[config.mk]
export PLATFORM = ihp-sg13g2
export DESIGN_NAME = refund_dispenser
export DESIGN_NICKNAME = d
export VERILOG_FILES = /design/src/rtl/refund_dispenser.sv
export SDC_FILE = /design/constraint.sdc
export NUM_CORES = 1
export LEC_CHECK = 0
export BUFFER_PORTS_ARGS = -buffer_cell sg13g2_buf_2
export CAP_MARGIN = 20
export CELL_PAD_IN_SITES_DETAIL_PLACEMENT = 1
export CELL_PAD_IN_SITES_GLOBAL_PLACEMENT = 1
export CORE_AREA = 20 20 124 107
export DETAILED_ROUTE_END_ITERATION = 10
export DIE_AREA = 0 0 144 127
export GPL_ROUTABILITY_DRIVEN = 0
export GPL_TIMING_DRIVEN = 0
export PLACE_DENSITY_LB_ADDON = 0.1
export SLEW_MARGIN = 10
export SYNTH_ARGS = -nofsm -noshare
export SYNTH_HDL_FRONTEND = slang
export SYNTH_SLANG_ARGS = --single-unit
[constraint.sdc]
create_clock -name sys_clk -period 1.2 [get_ports sys_clk]
set_input_delay 0.12 -clock sys_clk [delete_from_list [all_inputs] [get_ports sys_clk]]
set_output_delay 0.12 -clock sys_clk [all_outputs]
set_load 0.05 [all_outputs]
[src/rtl/refund_dispenser.sv]
// -----------------------------------------------------------------------------
// refund_dispenser
//
// Purpose:
//   Back end of a vending machine. Takes {cola, money} requests from the
//   vending FSM and runs them as a sequence of handshaked drive pulses: one
//   cola release, then one single-coin eject per half-yuan refunded. A
//   one-deep pending slot absorbs a request that arrives while a transaction
//   is running. Tracks coin stock and raises sticky status flags for
//   shortage, dropped requests and ack timeouts.
//
// Ports:
//   sys_clk      in   single clock, rising edge
//   sys_rst      in   synchronous, active-high reset
//   pi_cola      in   one-cycle pulse: release one cola
//   pi_money     in   [1:0] half-yuan coins to refund, sampled with pi_cola
//   cola_ack     in   cola mechanism done (used only while po_cola_drv=1)
//   coin_ack     in   one coin ejected (used only while po_coin_drv=1)
//   po_cola_drv  out  cola release drive, held until ack
//   po_coin_drv  out  single-coin eject drive, held until ack
//   po_busy      out  transaction running or request pending
//   po_coin_cnt  out  [7:0] remaining coin stock
//   po_short     out  sticky: a refund coin could not be paid
//   po_overflow  out  sticky: a request was dropped
//   po_fault     out  sticky: ack timeout, block halted until reset
// -----------------------------------------------------------------------------
module refund_dispenser #(
    parameter logic [7:0] COIN_INIT   = 8'd20,
    parameter int         ACK_TIMEOUT = 16
) (
    input  logic       sys_clk,
    input  logic       sys_rst,
    input  logic       pi_cola,
    input  logic [1:0] pi_money,
    input  logic       cola_ack,
    input  logic       coin_ack,
    output logic       po_cola_drv,
    output logic       po_coin_drv,
    output logic       po_busy,
    output logic [7:0] po_coin_cnt,
    output logic       po_short,
    output logic       po_overflow,
    output logic       po_fault
);

    localparam logic [2:0] ST_IDLE  = 3'd0;
    localparam logic [2:0] ST_COLA  = 3'd1;
    localparam logic [2:0] ST_COIN  = 3'd2;
    localparam logic [2:0] ST_GAP   = 3'd3;
    localparam logic [2:0] ST_FAULT = 3'd4;

    localparam int               TMO_W    = $clog2(ACK_TIMEOUT + 1);
    localparam logic [TMO_W-1:0] TMO_LAST = TMO_W'(ACK_TIMEOUT - 1);

    logic [2:0]       state;
    logic             pend_valid;
    logic             pend_cola;
    logic [1:0]       pend_money;
    logic [1:0]       rem_money;
    logic [TMO_W-1:0] tmo_cnt;

    logic       req;
    logic       cola_ack_hit;
    logic       coin_ack_hit;
    logic       drv_on;
    logic       tmo_hit;
    logic       stock_out;
    logic       txn_done;
    logic       start_valid;
    logic       start_cola;
    logic [1:0] start_money;
    logic [2:0] done_state;

    assign req = pi_cola | (pi_money != 2'd0);

    // Acks only count while the matching drive is high; strays are ignored.
    assign cola_ack_hit = po_cola_drv & cola_ack;
    assign coin_ack_hit = po_coin_drv & coin_ack;
    assign drv_on       = po_cola_drv | po_coin_drv;

    // Drive has been high ACK_TIMEOUT cycles on this edge with no ack.
    assign tmo_hit = drv_on & ~cola_ack_hit & ~coin_ack_hit & (tmo_cnt == TMO_LAST);

    // About to raise a coin drive (first COIN cycle, or leaving GAP) with no
    // stock left: the remaining refund is abandoned.
    assign stock_out = (po_coin_cnt == 8'd0) &&
                       (((state == ST_COIN) && !po_coin_drv) || (state == ST_GAP));

    assign txn_done = ((state == ST_COLA) && cola_ack_hit && (rem_money == 2'd0)) ||
                      ((state == ST_COIN) && coin_ack_hit && (rem_money == 2'd1)) ||
                      stock_out;

    // Next transaction to launch: the pending slot has priority over the
    // request arriving this cycle.
    assign start_valid = pend_valid | req;
    assign start_cola  = pend_valid ? pend_cola  : pi_cola;
    assign start_money = pend_valid ? pend_money : pi_money;
    assign done_state  = !start_valid ? ST_IDLE : (start_cola ? ST_COLA : ST_COIN);

    assign po_busy = (state != ST_IDLE) | pend_valid;

    always_ff @(posedge sys_clk) begin
        if (sys_rst) begin
            state       <= ST_IDLE;
            pend_valid  <= 1'b0;
            pend_cola   <= 1'b0;
            pend_money  <= 2'd0;
            rem_money   <= 2'd0;
            tmo_cnt     <= '0;
            po_cola_drv <= 1'b0;
            po_coin_drv <= 1'b0;
            po_coin_cnt <= COIN_INIT;
            po_short    <= 1'b0;
            po_overflow <= 1'b0;
            po_fault    <= 1'b0;
        end else if (state == ST_FAULT) begin
            pend_valid <= 1'b0;
        end else if (tmo_hit) begin
            state       <= ST_FAULT;
            po_cola_drv <= 1'b0;
            po_coin_drv <= 1'b0;
            po_fault    <= 1'b1;
            pend_valid  <= 1'b0;
            tmo_cnt     <= '0;
        end else begin
            tmo_cnt <= (drv_on && !cola_ack_hit && !coin_ack_hit) ? tmo_cnt + 1'b1 : '0;

            // Requests arriving while a transaction runs. On the ending edge
            // an incoming request with an empty slot launches directly.
            if (req && (state != ST_IDLE)) begin
                if (pend_valid) begin
                    po_overflow <= 1'b1;
                end else if (!txn_done) begin
                    pend_valid <= 1'b1;
                    pend_cola  <= pi_cola;
                    pend_money <= pi_money;
                end
            end

            if (stock_out) begin
                po_short <= 1'b1;
            end

            // Entering COLA/COIN leaves the drive low for one cycle; the drive
            // rises on the following edge, giving the one-cycle launch latency.
            case (state)
                ST_IDLE: begin
                    if (req) begin
                        state     <= done_state;
                        rem_money <= start_money;
                    end
                end
                ST_COLA: begin
                    if (!po_cola_drv) begin
                        po_cola_drv <= 1'b1;
                    end else if (cola_ack_hit) begin
                        po_cola_drv <= 1'b0;
                        state       <= ST_GAP;
                    end
                end
                ST_COIN: begin
                    if (!po_coin_drv) begin
                        if (!stock_out) begin
                            po_coin_drv <= 1'b1;
                        end
                    end else if (coin_ack_hit) begin
                        po_coin_drv <= 1'b0;
                        if (po_coin_cnt != 8'd0) begin
                            po_coin_cnt <= po_coin_cnt - 8'd1;
                        end
                        rem_money <= rem_money - 2'd1;
                        state     <= ST_GAP;
                    end
                end
                ST_GAP: begin
                    if (!stock_out) begin
                        state       <= ST_COIN;
                        po_coin_drv <= 1'b1;
                    end
                end
                default: state <= ST_IDLE;
            endcase

            // NOTE: with non-blocking assignments the last one in the block
            // wins, so this end-of-transaction hand-off overrides the GAP
            // transition and remaining-count update made above.
            if (txn_done) begin
                state      <= done_state;
                rem_money  <= start_money;
                pend_valid <= 1'b0;
            end
        end
    end

endmodule

After elaboration in Yosys (flattened, before gate mapping)
Cells that the tools add are included.
{ "totals": {"memories": 0, "ramBits": 0, "elab_cells": 110, "romBits": 0, "latchBits": 0, "out_inout_bits": 14, "register_bits": 27, "input_bits": 7} }
{ "op_classes": {"multipliers": 0, "mux": 30, "n_bitwise": 15, "div_mod_pow": 0, "n_addsub": 3, "n_lt_le_gt_ge": 0, "shifts": 0, "reduce_logical": 34, "n_eq_ne": 16} }
{ "op_table": {"columns": ["op", "count"], "rows": [
  ["$mux 3", 8],
  ["$ne 4x4->1 const B", 6],
  ["$mux 2", 7],
  ["$ne 3x3->1 const B", 4],
  ["$pmux 3 s4", 1],
  ["$reduce_and 6->1", 2],
  ["$mux 1", 10],
  ["$mux 5", 2],
  ["$logic_and 1x1->1", 9],
  ["$reduce_bool 3->1", 3],
  ["$logic_not 8->1", 1],
  ["$reduce_bool 8->1", 1],
  ["$sub 8x1->8 const B", 1],
  ["$reduce_and 7->1", 1],
  ["$eq 3x2->1 const B", 2],
  ["$not 1->1", 6],
  ["$reduce_and 3->1", 2],
  ["$add 5x1->5 const B", 1],
  ["$and 1x1->1", 5],
  ["$eq 5x4->1 const B", 1],
  ["$reduce_and 5->1", 1],
  ["$or 1x1->1", 4],
  ["$pmux 2 s2", 1],
  ["$reduce_and 2->1", 2],
  ["12 further kinds", 17]
]} }

Depth between registers and ports, before layout
Gate-level depths: netlist of run 1.
{ "depth": {"ltp_word": 8, "ltp_mapped": 7, "depth_no_buf": 6} }

Worst setup path after synthesis of run 1
No wires, ideal clock.
{ "synth_timing": {"kind": "register to register", "start": "register po_cola_drv", "end": "register pend_cola", "slack_ns": -0.184, "t_required_ns": 1.075, "path_buffers": 1, "setup_ns": 0.125, "path_stages_with_launch": 8, "t_arrival_ns": 1.259, "path_cell_list": "dfrbpq_1 a22oi_1 nand4_1 buf_2 and2_1 nand4_1 mux2_1 nor2b_1"} }
{ "synth_between": {"elab_chain_cells": 7, "elab_cells_between_ends": 13, "cone_classes": "bitwise: 8; reduce/logical: 5"} }
{ "synth_lines": {"columns": ["item", "line_no", "text"], "rows": [
  ["start, declared", "37", "output logic po_cola_drv,"],
  ["start signal, assigned", "110", "po_cola_drv <= 1'b0;"],
  ["start signal, assigned", "120", "po_cola_drv <= 1'b0;"],
  ["start signal, assigned", "155", "po_cola_drv <= 1'b1;"],
  ["$and 1x1->1", "77", "assign cola_ack_hit = po_cola_drv & cola_ack;"],
  ["$not 1->1 or $logic_and 1x1->1 (tied branches)", "82, 89", null],
  ["$and 1x1->1 or $logic_and 1x1->1 (tied branches)", "82, 89", null],
  ["$and 1x1->1 or $logic_or 1x1->1 (tied branches)", "82, 89", null],
  ["$and 1x1->1 or $logic_or 1x1->1 (tied branches)", "82, 90", null],
  ["$not 1->1 (no line)", null, null],
  ["$reduce_and 5->1 (no line) *", null, null],
  ["end signal, assigned", "135", "pend_cola <= pi_cola;"],
  ["end, declared", "57", "logic pend_cola;"]
]} }
Every way passes the cells marked *; elsewhere a longest branch is shown, timed or not.
A chain may end at the register's enable or synchronous reset.

Worst setup path after layout of run 1
{ "layout_timing": {"start": "register state[1]", "end": "register pend_cola"} }
{ "layout_between": {"elab_chain_cells": 7, "elab_cells_between_ends": 18, "cone_classes": "eq/ne: 4; bitwise: 2; reduce/logical: 12"} }
{ "layout_lines": {"columns": ["item", "line_no", "text"], "rows": [
  ["start, declared", "55", "logic [2:0] state;"],
  ["start signal, assigned", "149", "state <= done_state;"],
  ["start signal, assigned", "188", "state <= done_state;"],
  ["$eq 3x1->1 or $eq 3x2->1 (tied branches)", "89, 87, 90", null],
  ["$logic_and 1x1->1, on equally long branches", "89, 87, 90", null],
  ["$logic_and 1x1->1, or another cell as far along", "89", "assign txn_done = ((state == ST_COLA) && cola_ack_hit && (rem_money == 2'd0)) ||"],
  ["$logic_or 1x1->1 or $logic_and 1x1->1 (tied branches)", "89, 86", null],
  ["$logic_or 1x1->1", "90", "((state == ST_COIN) && coin_ack_hit && (rem_money == 2'd1)) ||"],
  ["$not 1->1 (no line)", null, null],
  ["$reduce_and 5->1 (no line) *", null, null]
]} }
Marks and branches as above.

==> results.md, run 1 <==
* Ys Warns at 1
* Number of global-route vias before repair at 1652
* Crit-path leading delay family: simple AND/OR/NAND/NOR gates
* CP peak stage delay at 0.20 ns
* Simple-gate share of the synthesized area at 33.6%
* Core ar. at 8620 sq um
* Final setup margin at -0.0978 ns
* Num ports at 21
* Cell repeated most along the worst path: nand4_1
* Worst Tran Pin Value at 0.241 ns
* Post-DP HPWL at 4380 microns
* Largest family of logic cells by synthesized area: simple AND/OR/NAND/NOR gates
* Synthesized area per cell at 15.4 sq um
* Setup Viol. Count Final at 6
* Compound-cell area share of the yosys netlist at 9.31%
* Metal2 wire length at 3340 microns
* Worst VDD drop at 0.00724 V
* CTS clk-pin slew, worst paths at 0.05 ns
* Overall power at 3040 uW
* GRT Total Usage at 4.73%
* Xor/xnor share of the synthesized area at 2.52%
* P_int at 2160 uW
* Total Wirelength at 6400 microns
* Initial Util at 33.4%
* Worst Setup Path Type: reg2reg
* Share of cells above drive strength 1 at 21.0%
* RSZ-0062 raised after global routing: true
* Root buffer selected by CTS: buf_4
* Status: complete, but fails checks
* Max-Slew Margin vs Limit at 90.4%
* Clk Latency, worst-skew pair at 0.20 ns
* Final #Nets at 296
* Vias per cell at 5.23
* Dominant cell type by area after synthesis: dfrbpq_1
* Crit. End Element: register
* Residual antenna-violating net count after detailed routing at 0
* Yosys top cell area share at 45.9%
* Startpoint Class: register
* Clock sink count at 27
* Metal4 routed WL at 73 microns
* Net Switching at 877 uW
* Post-Syn Area at 2880 sq um
* Final Skew at 0.00368 ns
* CTS Buf Count at 5
* H-Tree Depth at 2
* Fraction of synthesized area in multiplexers at 5.03%
* Seq pwr share at 49.7%
* Comb pwr share at 37.7%
* Cell variety after synth at 33
* Synth top cells by count: nor2_1 (29), dfrbpq_1 (27), nand2_1 (16)
* CP arrival at 1.37 ns
* DIE AREA at 18300 sq um
* Final Slew Violations at 0
* Period utilisation layout at 108%
* Count leader, synth: nor2_1
* Yosys reg bits at 27
* Detailed Routing Iterations Pass 1 at 4
* Max clock buf depth at 2
* I/O Buffers at 19
* TAP cells at 0
* Sequential area share after synthesis at 45.9%
* Grt ovf at 0
* Syn Inst Count at 187
* Prevailing post-synth register cell: dfrbpq_1
* Reg area at 1350 sq um
* Buf+Inv Stages, Crit Path at 3
* Area growth syn-to-layout at 32.5%
* Failing checks: setup timing
* Remaining DRCs at 0
* Slowest stage cell, crit path: dfrbpq_2
* Diodes inserted at 0
* Largest cells by area after synthesis: dfrbpq_1 (46%), nor2_1 (7.3%), mux2_1 (5.0%)
* Initial antenna violation count at 0
* Max_cap viols at 0
* Wire per inst at 22.1 microns
* Max Freq at 771 MHz
* Clock Power Share at 12.5%
* Setup TNS at -0.450 ns
* Largest net degree at the start of global routing at 9
* First-pass GRT wire length at 9860 microns
* Die Y at 127 microns
* TritonCTS clock tree: done
* DRT iter0 DRCs at 26
* Max-fanout violation count at 0
* Die width at 144 microns
* Worst path required time at 1.27 ns
* P per Cell Area at 795 nW/um^2
* Tmin final at 1.30 ns
* Worst path cell trace: buf_8, nor2b_2, nand4_1, buf_4, and3_1, nand4_1, buf_2, mux2_1, nor2b_1
* Crit Path Max Fanout at 8
* Total number of vias at 1518
* Final hold vios at 0
* Row cnt at 22
* Area taken by multi-input logic gates at 1490 sq um
* Switching Fraction at 28.9%
* Hold Path Class: in2reg
* Number of fill cells in the layout at 644
* Leakage at 0.287 uW
* Metal3 wire length at 2980 microns
final timing paths:
kind,endpoint,start,depth (start not counted),slack (ns)
worst max-delay path,pend_cola$_SDFFE_PP0P_,state[1]$_SDFFE_PP0P_,9,-0.1
worst min-delay path,pend_money[1]$_SDFFE_PP0P_,pi_money[1],3,0.20
worst max register to register,pend_cola$_SDFFE_PP0P_,state[1]$_SDFFE_PP0P_,9,-0.1
worst min register to register,po_short$_SDFFE_PP0P_,po_short$_SDFFE_PP0P_,2,0.30
cell type report:
| class | count | area share, % |
|---|---|---|
| Multi-Input combinational cell | 146 | 38.9 |
| Sequential cell | 27 | 35.3 |
| Timing Repair Buffer | 70 | 16.1 |
| Tie cell | 27 | 5.13 |
| Clock buffer | 7 | 2.28 |
| Inverter | 8 | 1.14 |
| Buffer | 4 | 0.950 |
| Clock inverter | 1 | 0.142 |
layout by cell type, fill, tap and decap left out, drive strengths merged:
| cell type | netlist | final |
|---|---|---|
| buf | 5 | 81 |
| nor2 | 29 | 29 |
| tiehi | 1 | 27 |
| dfrbpq | 27 | 27 |
| nand2 | 16 | 16 |
| a21oi | 14 | 14 |
| nand2b | 11 | 11 |
| o21ai | 10 | 10 |
| inv | 8 | 9 |
| nor2b | 9 | 9 |
| mux2 | 8 | 8 |
| nand4 | 7 | 7 |
| and2 | 7 | 7 |
| nor3 | 6 | 6 |
| nand3 | 5 | 5 |
| nor4 | 5 | 5 |
| xnor2 | 4 | 4 |
| or3 | 3 | 3 |
| a22oi | 3 | 3 |
| or2 | 2 | 2 |
| and4 | 2 | 2 |
| xor2 | 1 | 1 |
| or4 | 1 | 1 |
| and3 | 1 | 1 |
| a21o | 1 | 1 |
| nand3b | 1 | 1 |
logic make-up after synthesis:
group                     Yosys count
other                               1
muxes                               8
DFF                                27
and+or+nand+nor                   105
xor gates and xnor gates            5
buffers and inverters              13
AOI/OAI and AO/OA                  28
through the flow:
stage	hold WS, ns	util, %	worst slack (ns)	instance area (sq um)	cells
finish	0.202	44.3	-0.0978	3820	290
global route	0.189	44.3	-0.184	3820	290
detailed placement	0.286	38.2	-0.329	3290	236
floorplan	0.289	-	-0.0595	3090	213
CTS	0.187	41.9	-0.0811	3610	267
global placement	0.282	37.8	-0.274	3260	232
worst min-delay path, cell delays in order:
cell	delay [ns]
buf_2	0.07
mux2_1	0.11
nor2b_1	0.07
power groups by stage:
stage | Clock, uW | Combinational [uW] | Sequential [uW]
floorplan | 0 | 693 | 1580
global placement | 0 | 939 | 1540
detailed placement | 0 | 967 | 1520
CTS | 402 | 1060 | 1510
global route | 438 | 1260 | 1520
finish | 381 | 1150 | 1510
layer usage:
metal   vias to the layer above  share of wire (%)  GRT usage [%]
Metal5                        -                  0              0
Metal4                        0                1.1              0
Metal3                        6                 47           8.17
Metal2                      675                 52           11.2
Metal1                      837                  -              -
what timing repair did:
| item | in CTS | in global routing |
|---|---|---|
| pin swaps | 14 | 13 |
| setup buffers | 25 | 25 |
| hold buffers | 0 | 0 |
| endpoints found under the setup margin | 17 | 14 |
| resized for setup | 14 | 7 |
sequential cells by signal, indices dropped and copies added, names as in the netlist:
name and count:
pend_cola 1, pend_money 2, pend_valid 1, po_coin_cnt 8, po_coin_drv 1, po_cola_drv 1, po_fault 1, po_overflow 1
po_short 1, rem_money 2, state 3, tmo_cnt 5
Note: power is estimated with default switching activity, not from simulation.
==> run 2, diff against run 1 <==
- CORE_AREA: 20 20 124 107 -> 20 20 114 117
- DIE_AREA: 0 0 144 127 -> 0 0 134 137
==> run 2 against run 1 <==
  * The flow still finishes with violations (setup timing)
  * Maximum frequency increased by 1.4%
  * Sequential cell count did not move
  * Non-clock buffer count is 8 lower
  * Worst hold slack worse by 0.0019 ns
  * Combinational power is 5% lower
  * Global-route usage hardly changed
  * Via count decreased by 0.33%
  * Routed wire length fell by 3.3%
  * Register-to-register slack gained 0.02 ns
  * Sequential share of layout area rose by 0.86 points
  * Critical path depth unchanged
  * Clock power is 3% higher
==> results.md, run 2 (same netlist as run 1, synthesis figures left out) <==
* Status: complete, but fails checks
* Failing checks: setup timing
* Clock sink count at 27 (unchanged)
* First-pass GRT wire length at 9780 microns (-0.80%)
* Comb pwr share at 36.4% (-1.3 points)
* Worst VDD drop at 0.00429 V (-41%)
* DP Area at 3290 sq um (unchanged)
* Clock Power Share at 13.1% (+0.6 points)
* Largest net degree at the start of global routing at 9 (unchanged)
* Area growth syn-to-layout at 29.2%
* Worst Setup Path Type: reg2reg
* Reg2Reg Capture Point: state[0]$_SDFFE_PP0P_
* CTS Buf Count at 5 (unchanged)
* Max-Slew Margin vs Limit at 91.0% (+0.67 points)
* Largest Register: po_coin_cnt
* Reg2Reg Depth at 9 (unchanged)
* Max Freq at 781 MHz (+1.4%)
* Die width at 134 microns (-6.9%)
* Hold Path Class: in2reg
* H-Tree Depth at 2 (unchanged)
* Share of cells above drive strength 1 at 21.3% (+0.24 points)
* Wire per inst at 21.9 microns (-0.54%)
* Final Slew Violations at 0 (unchanged)
* Crit Path Max Fanout at 4 (-4)
* Tmin final at 1.28 ns (-0.0176 ns)
* Max clock buf depth at 2 (unchanged)
* Initial Util at 34.0% (+0.51 points)
* Total Wirelength at 6190 microns (-3.3%)
* Clk Latency, worst-skew pair at 0.20 ns (about the same)
* Layout Utilization at 43.9% (-0.45 points)
* Root buffer selected by CTS: buf_4
* Post-DP HPWL at 4410 microns (+0.70%)
* Post-route design area at 3720 sq um (-2.5%)
* Period utilisation layout at 107% (-1.5 points)
* Remaining DRCs at 0 (unchanged)
* CTS clk-pin slew, worst paths at 0.06 ns (about the same)
* Vias per cell at 5.37 (+2.5%)
* Die Y at 137 microns (+7.9%)
* Leakage at 0.286 uW (-0.25%)
* Setup TNS at -0.441 ns (+0.00818 ns)
* Startpoint Class: register
* Largest regs: po_coin_cnt: 8 flops, tmo_cnt: 5 flops, state: 3 flops
* Row cnt at 24 (+9.1%)
* Slowest stage cell, crit path: dfrbpq_2
* Most frequent cells in the layout: buf_1 (41), nor2_1 (28), tiehi (27)
* Grt ovf at 0 (unchanged)
* Number of global-route vias before repair at 1530 (-7.4%)
* Initial antenna violation count at 0 (unchanged)
* Switching Fraction at 28.9% (about the same)
* P_int at 2130 uW (-1.4%)
* CP arrival at 1.37 ns (about the same)
* DRT iter0 DRCs at 68 (+160%)
* Detailed Routing Iterations Pass 1 at 4 (unchanged)
* GRT Total Usage at 4.73% (about the same)
* Final #Nets at 288 (-2.7%)
* Final setup margin at -0.0802 ns (+0.0176 ns)
* Net Switching at 865 uW (-1.3%)
* Crit. End Element: register
* Crit-path leading delay family: simple AND/OR/NAND/NOR gates
* R2R setup slack at -0.08 ns (+0.02 ns)
* Residual antenna-violating net count after detailed routing at 0 (unchanged)
* Worst path cell trace: nor4_2, nand4_1, buf_2, nand3_1, buf_1, buf_2, o21ai_1, o21ai_1, a21oi_1
* Hold path endpoint: pend_valid$_SDFFE_PP0P_
* Setup Viol. Count Final at 7 (+1)
* Most common cell after layout, fill and taps aside: buf_1
* Overall power at 2990 uW (-1.4%)
* Max_cap viols at 0 (unchanged)
* DIE AREA at 18400 sq um (+0.38%)
* Final Skew at 0.0100 ns (+0.00632 ns)
* Buf+Inv Stages, Crit Path at 3 (unchanged)
* Worst Tran Pin Value at 0.225 ns (-0.0167 ns)
* CP peak stage delay at 0.20 ns (about the same)
* Diodes inserted at 0 (unchanged)
* Final hold vios at 0 (unchanged)
* Worst path required time at 1.29 ns (+0.02 ns)
* TAP cells at 0 (unchanged)
* TritonCTS clock tree: done
* Total number of vias at 1513 (-0.33%)
* Seq pwr share at 50.5% (+0.8 points)
* P per Cell Area at 804 nW/um^2 (+1.1%)
* Max reg flops at 8 (unchanged)
* I/O Buffers at 19 (unchanged)
* Num ports at 21 (unchanged)
* Core ar. at 8490 sq um (-1.5%)
* Hold Path Cell Cnt at 2 (-1)
* Max-fanout violation count at 0 (unchanged)
* Pre-CTS WS at -0.306 ns (+0.0229 ns)
* Hold path start: sys_rst
* R2R Path Start: po_coin_cnt[6]$_SDFFE_PP0P_
* RSZ-0062 raised after global routing: true
## run 2: power groups by stage
stage / registers, uW / clock network [uW] / logic, uW
4_1_cts: 1510 / 410 / 1080
3_5_place_dp: 1520 / 0 / 970
3_3_place_gp: 1540 / 0 / 946
5_1_grt: 1530 / 435 / 1190
2_1_floorplan: 1580 / 0 / 693
6_report: 1510 / 392 / 1090
## run 2: final cells by class
type	instances	area [sq um]
fillers	614	4770
multi-input cells	146	1490
flip-flops and latches	27	1350
repair buffers	62	523
tie cells	27	196
clock buffers	7	87.1
inverters	8	43.5
plain buffers	4	30.8
clock inverters	1	5.44
## run 2: per-stage QoR
step	hold WS, ns	instances
floorplan	0.289	213
global placement	0.279	232
detailed placement	0.283	236
CTS	0.192	273
global route	0.201	282
finish	0.200	282
## run 2: what timing repair did
| item | 4_1_cts | 5_1_grt |
|---|---|---|
| setup buffers | 31 | 16 |
| pin swaps | 15 | 11 |
| gates resized for setup | 12 | 8 |
| hold buffers | 0 | 0 |
| setup endpoints to repair | 19 | 14 |
| endpoints found under the hold margin | 0 | 0 |
## run 2: worst register-to-register path: cells and delay by family (launching register included)
kind | cells | stage delay (ns)
simple gates | 3 | 0.41
buf+inv | 3 | 0.31
compound gates | 3 | 0.25
flops | 1 | 0.20
## run 2: worst max path at each step
stage                                      startpoint                    endpoint  slack (ns)  depth (start not counted)
after floorplan           po_coin_cnt[4]$_SDFFE_PP1P_      pend_cola$_SDFFE_PP0P_       -0.06                          6
after global placement          state[1]$_SDFFE_PP0P_  pend_money[0]$_SDFFE_PP0P_       -0.26                          6
after detailed placement        state[1]$_SDFFE_PP0P_      pend_cola$_SDFFE_PP0P_       -0.31                          7
after CTS                       state[0]$_SDFFE_PP0P_   rem_money[0]$_SDFFE_PP0P_       -0.07                          8
after global routing            state[0]$_SDFFE_PP0P_   rem_money[0]$_SDFFE_PP0P_       -0.18                          8
final                     po_coin_cnt[6]$_SDFFE_PP0P_       state[0]$_SDFFE_PP0P_       -0.08                          9
## run 2: per-layer routing
layer / wire length (microns) / GRT usage [%]
Metal2: 3710 / 12.8
Metal3: 2440 / 6.81
Metal4: 36 / 0
Metal5: 0 / 0
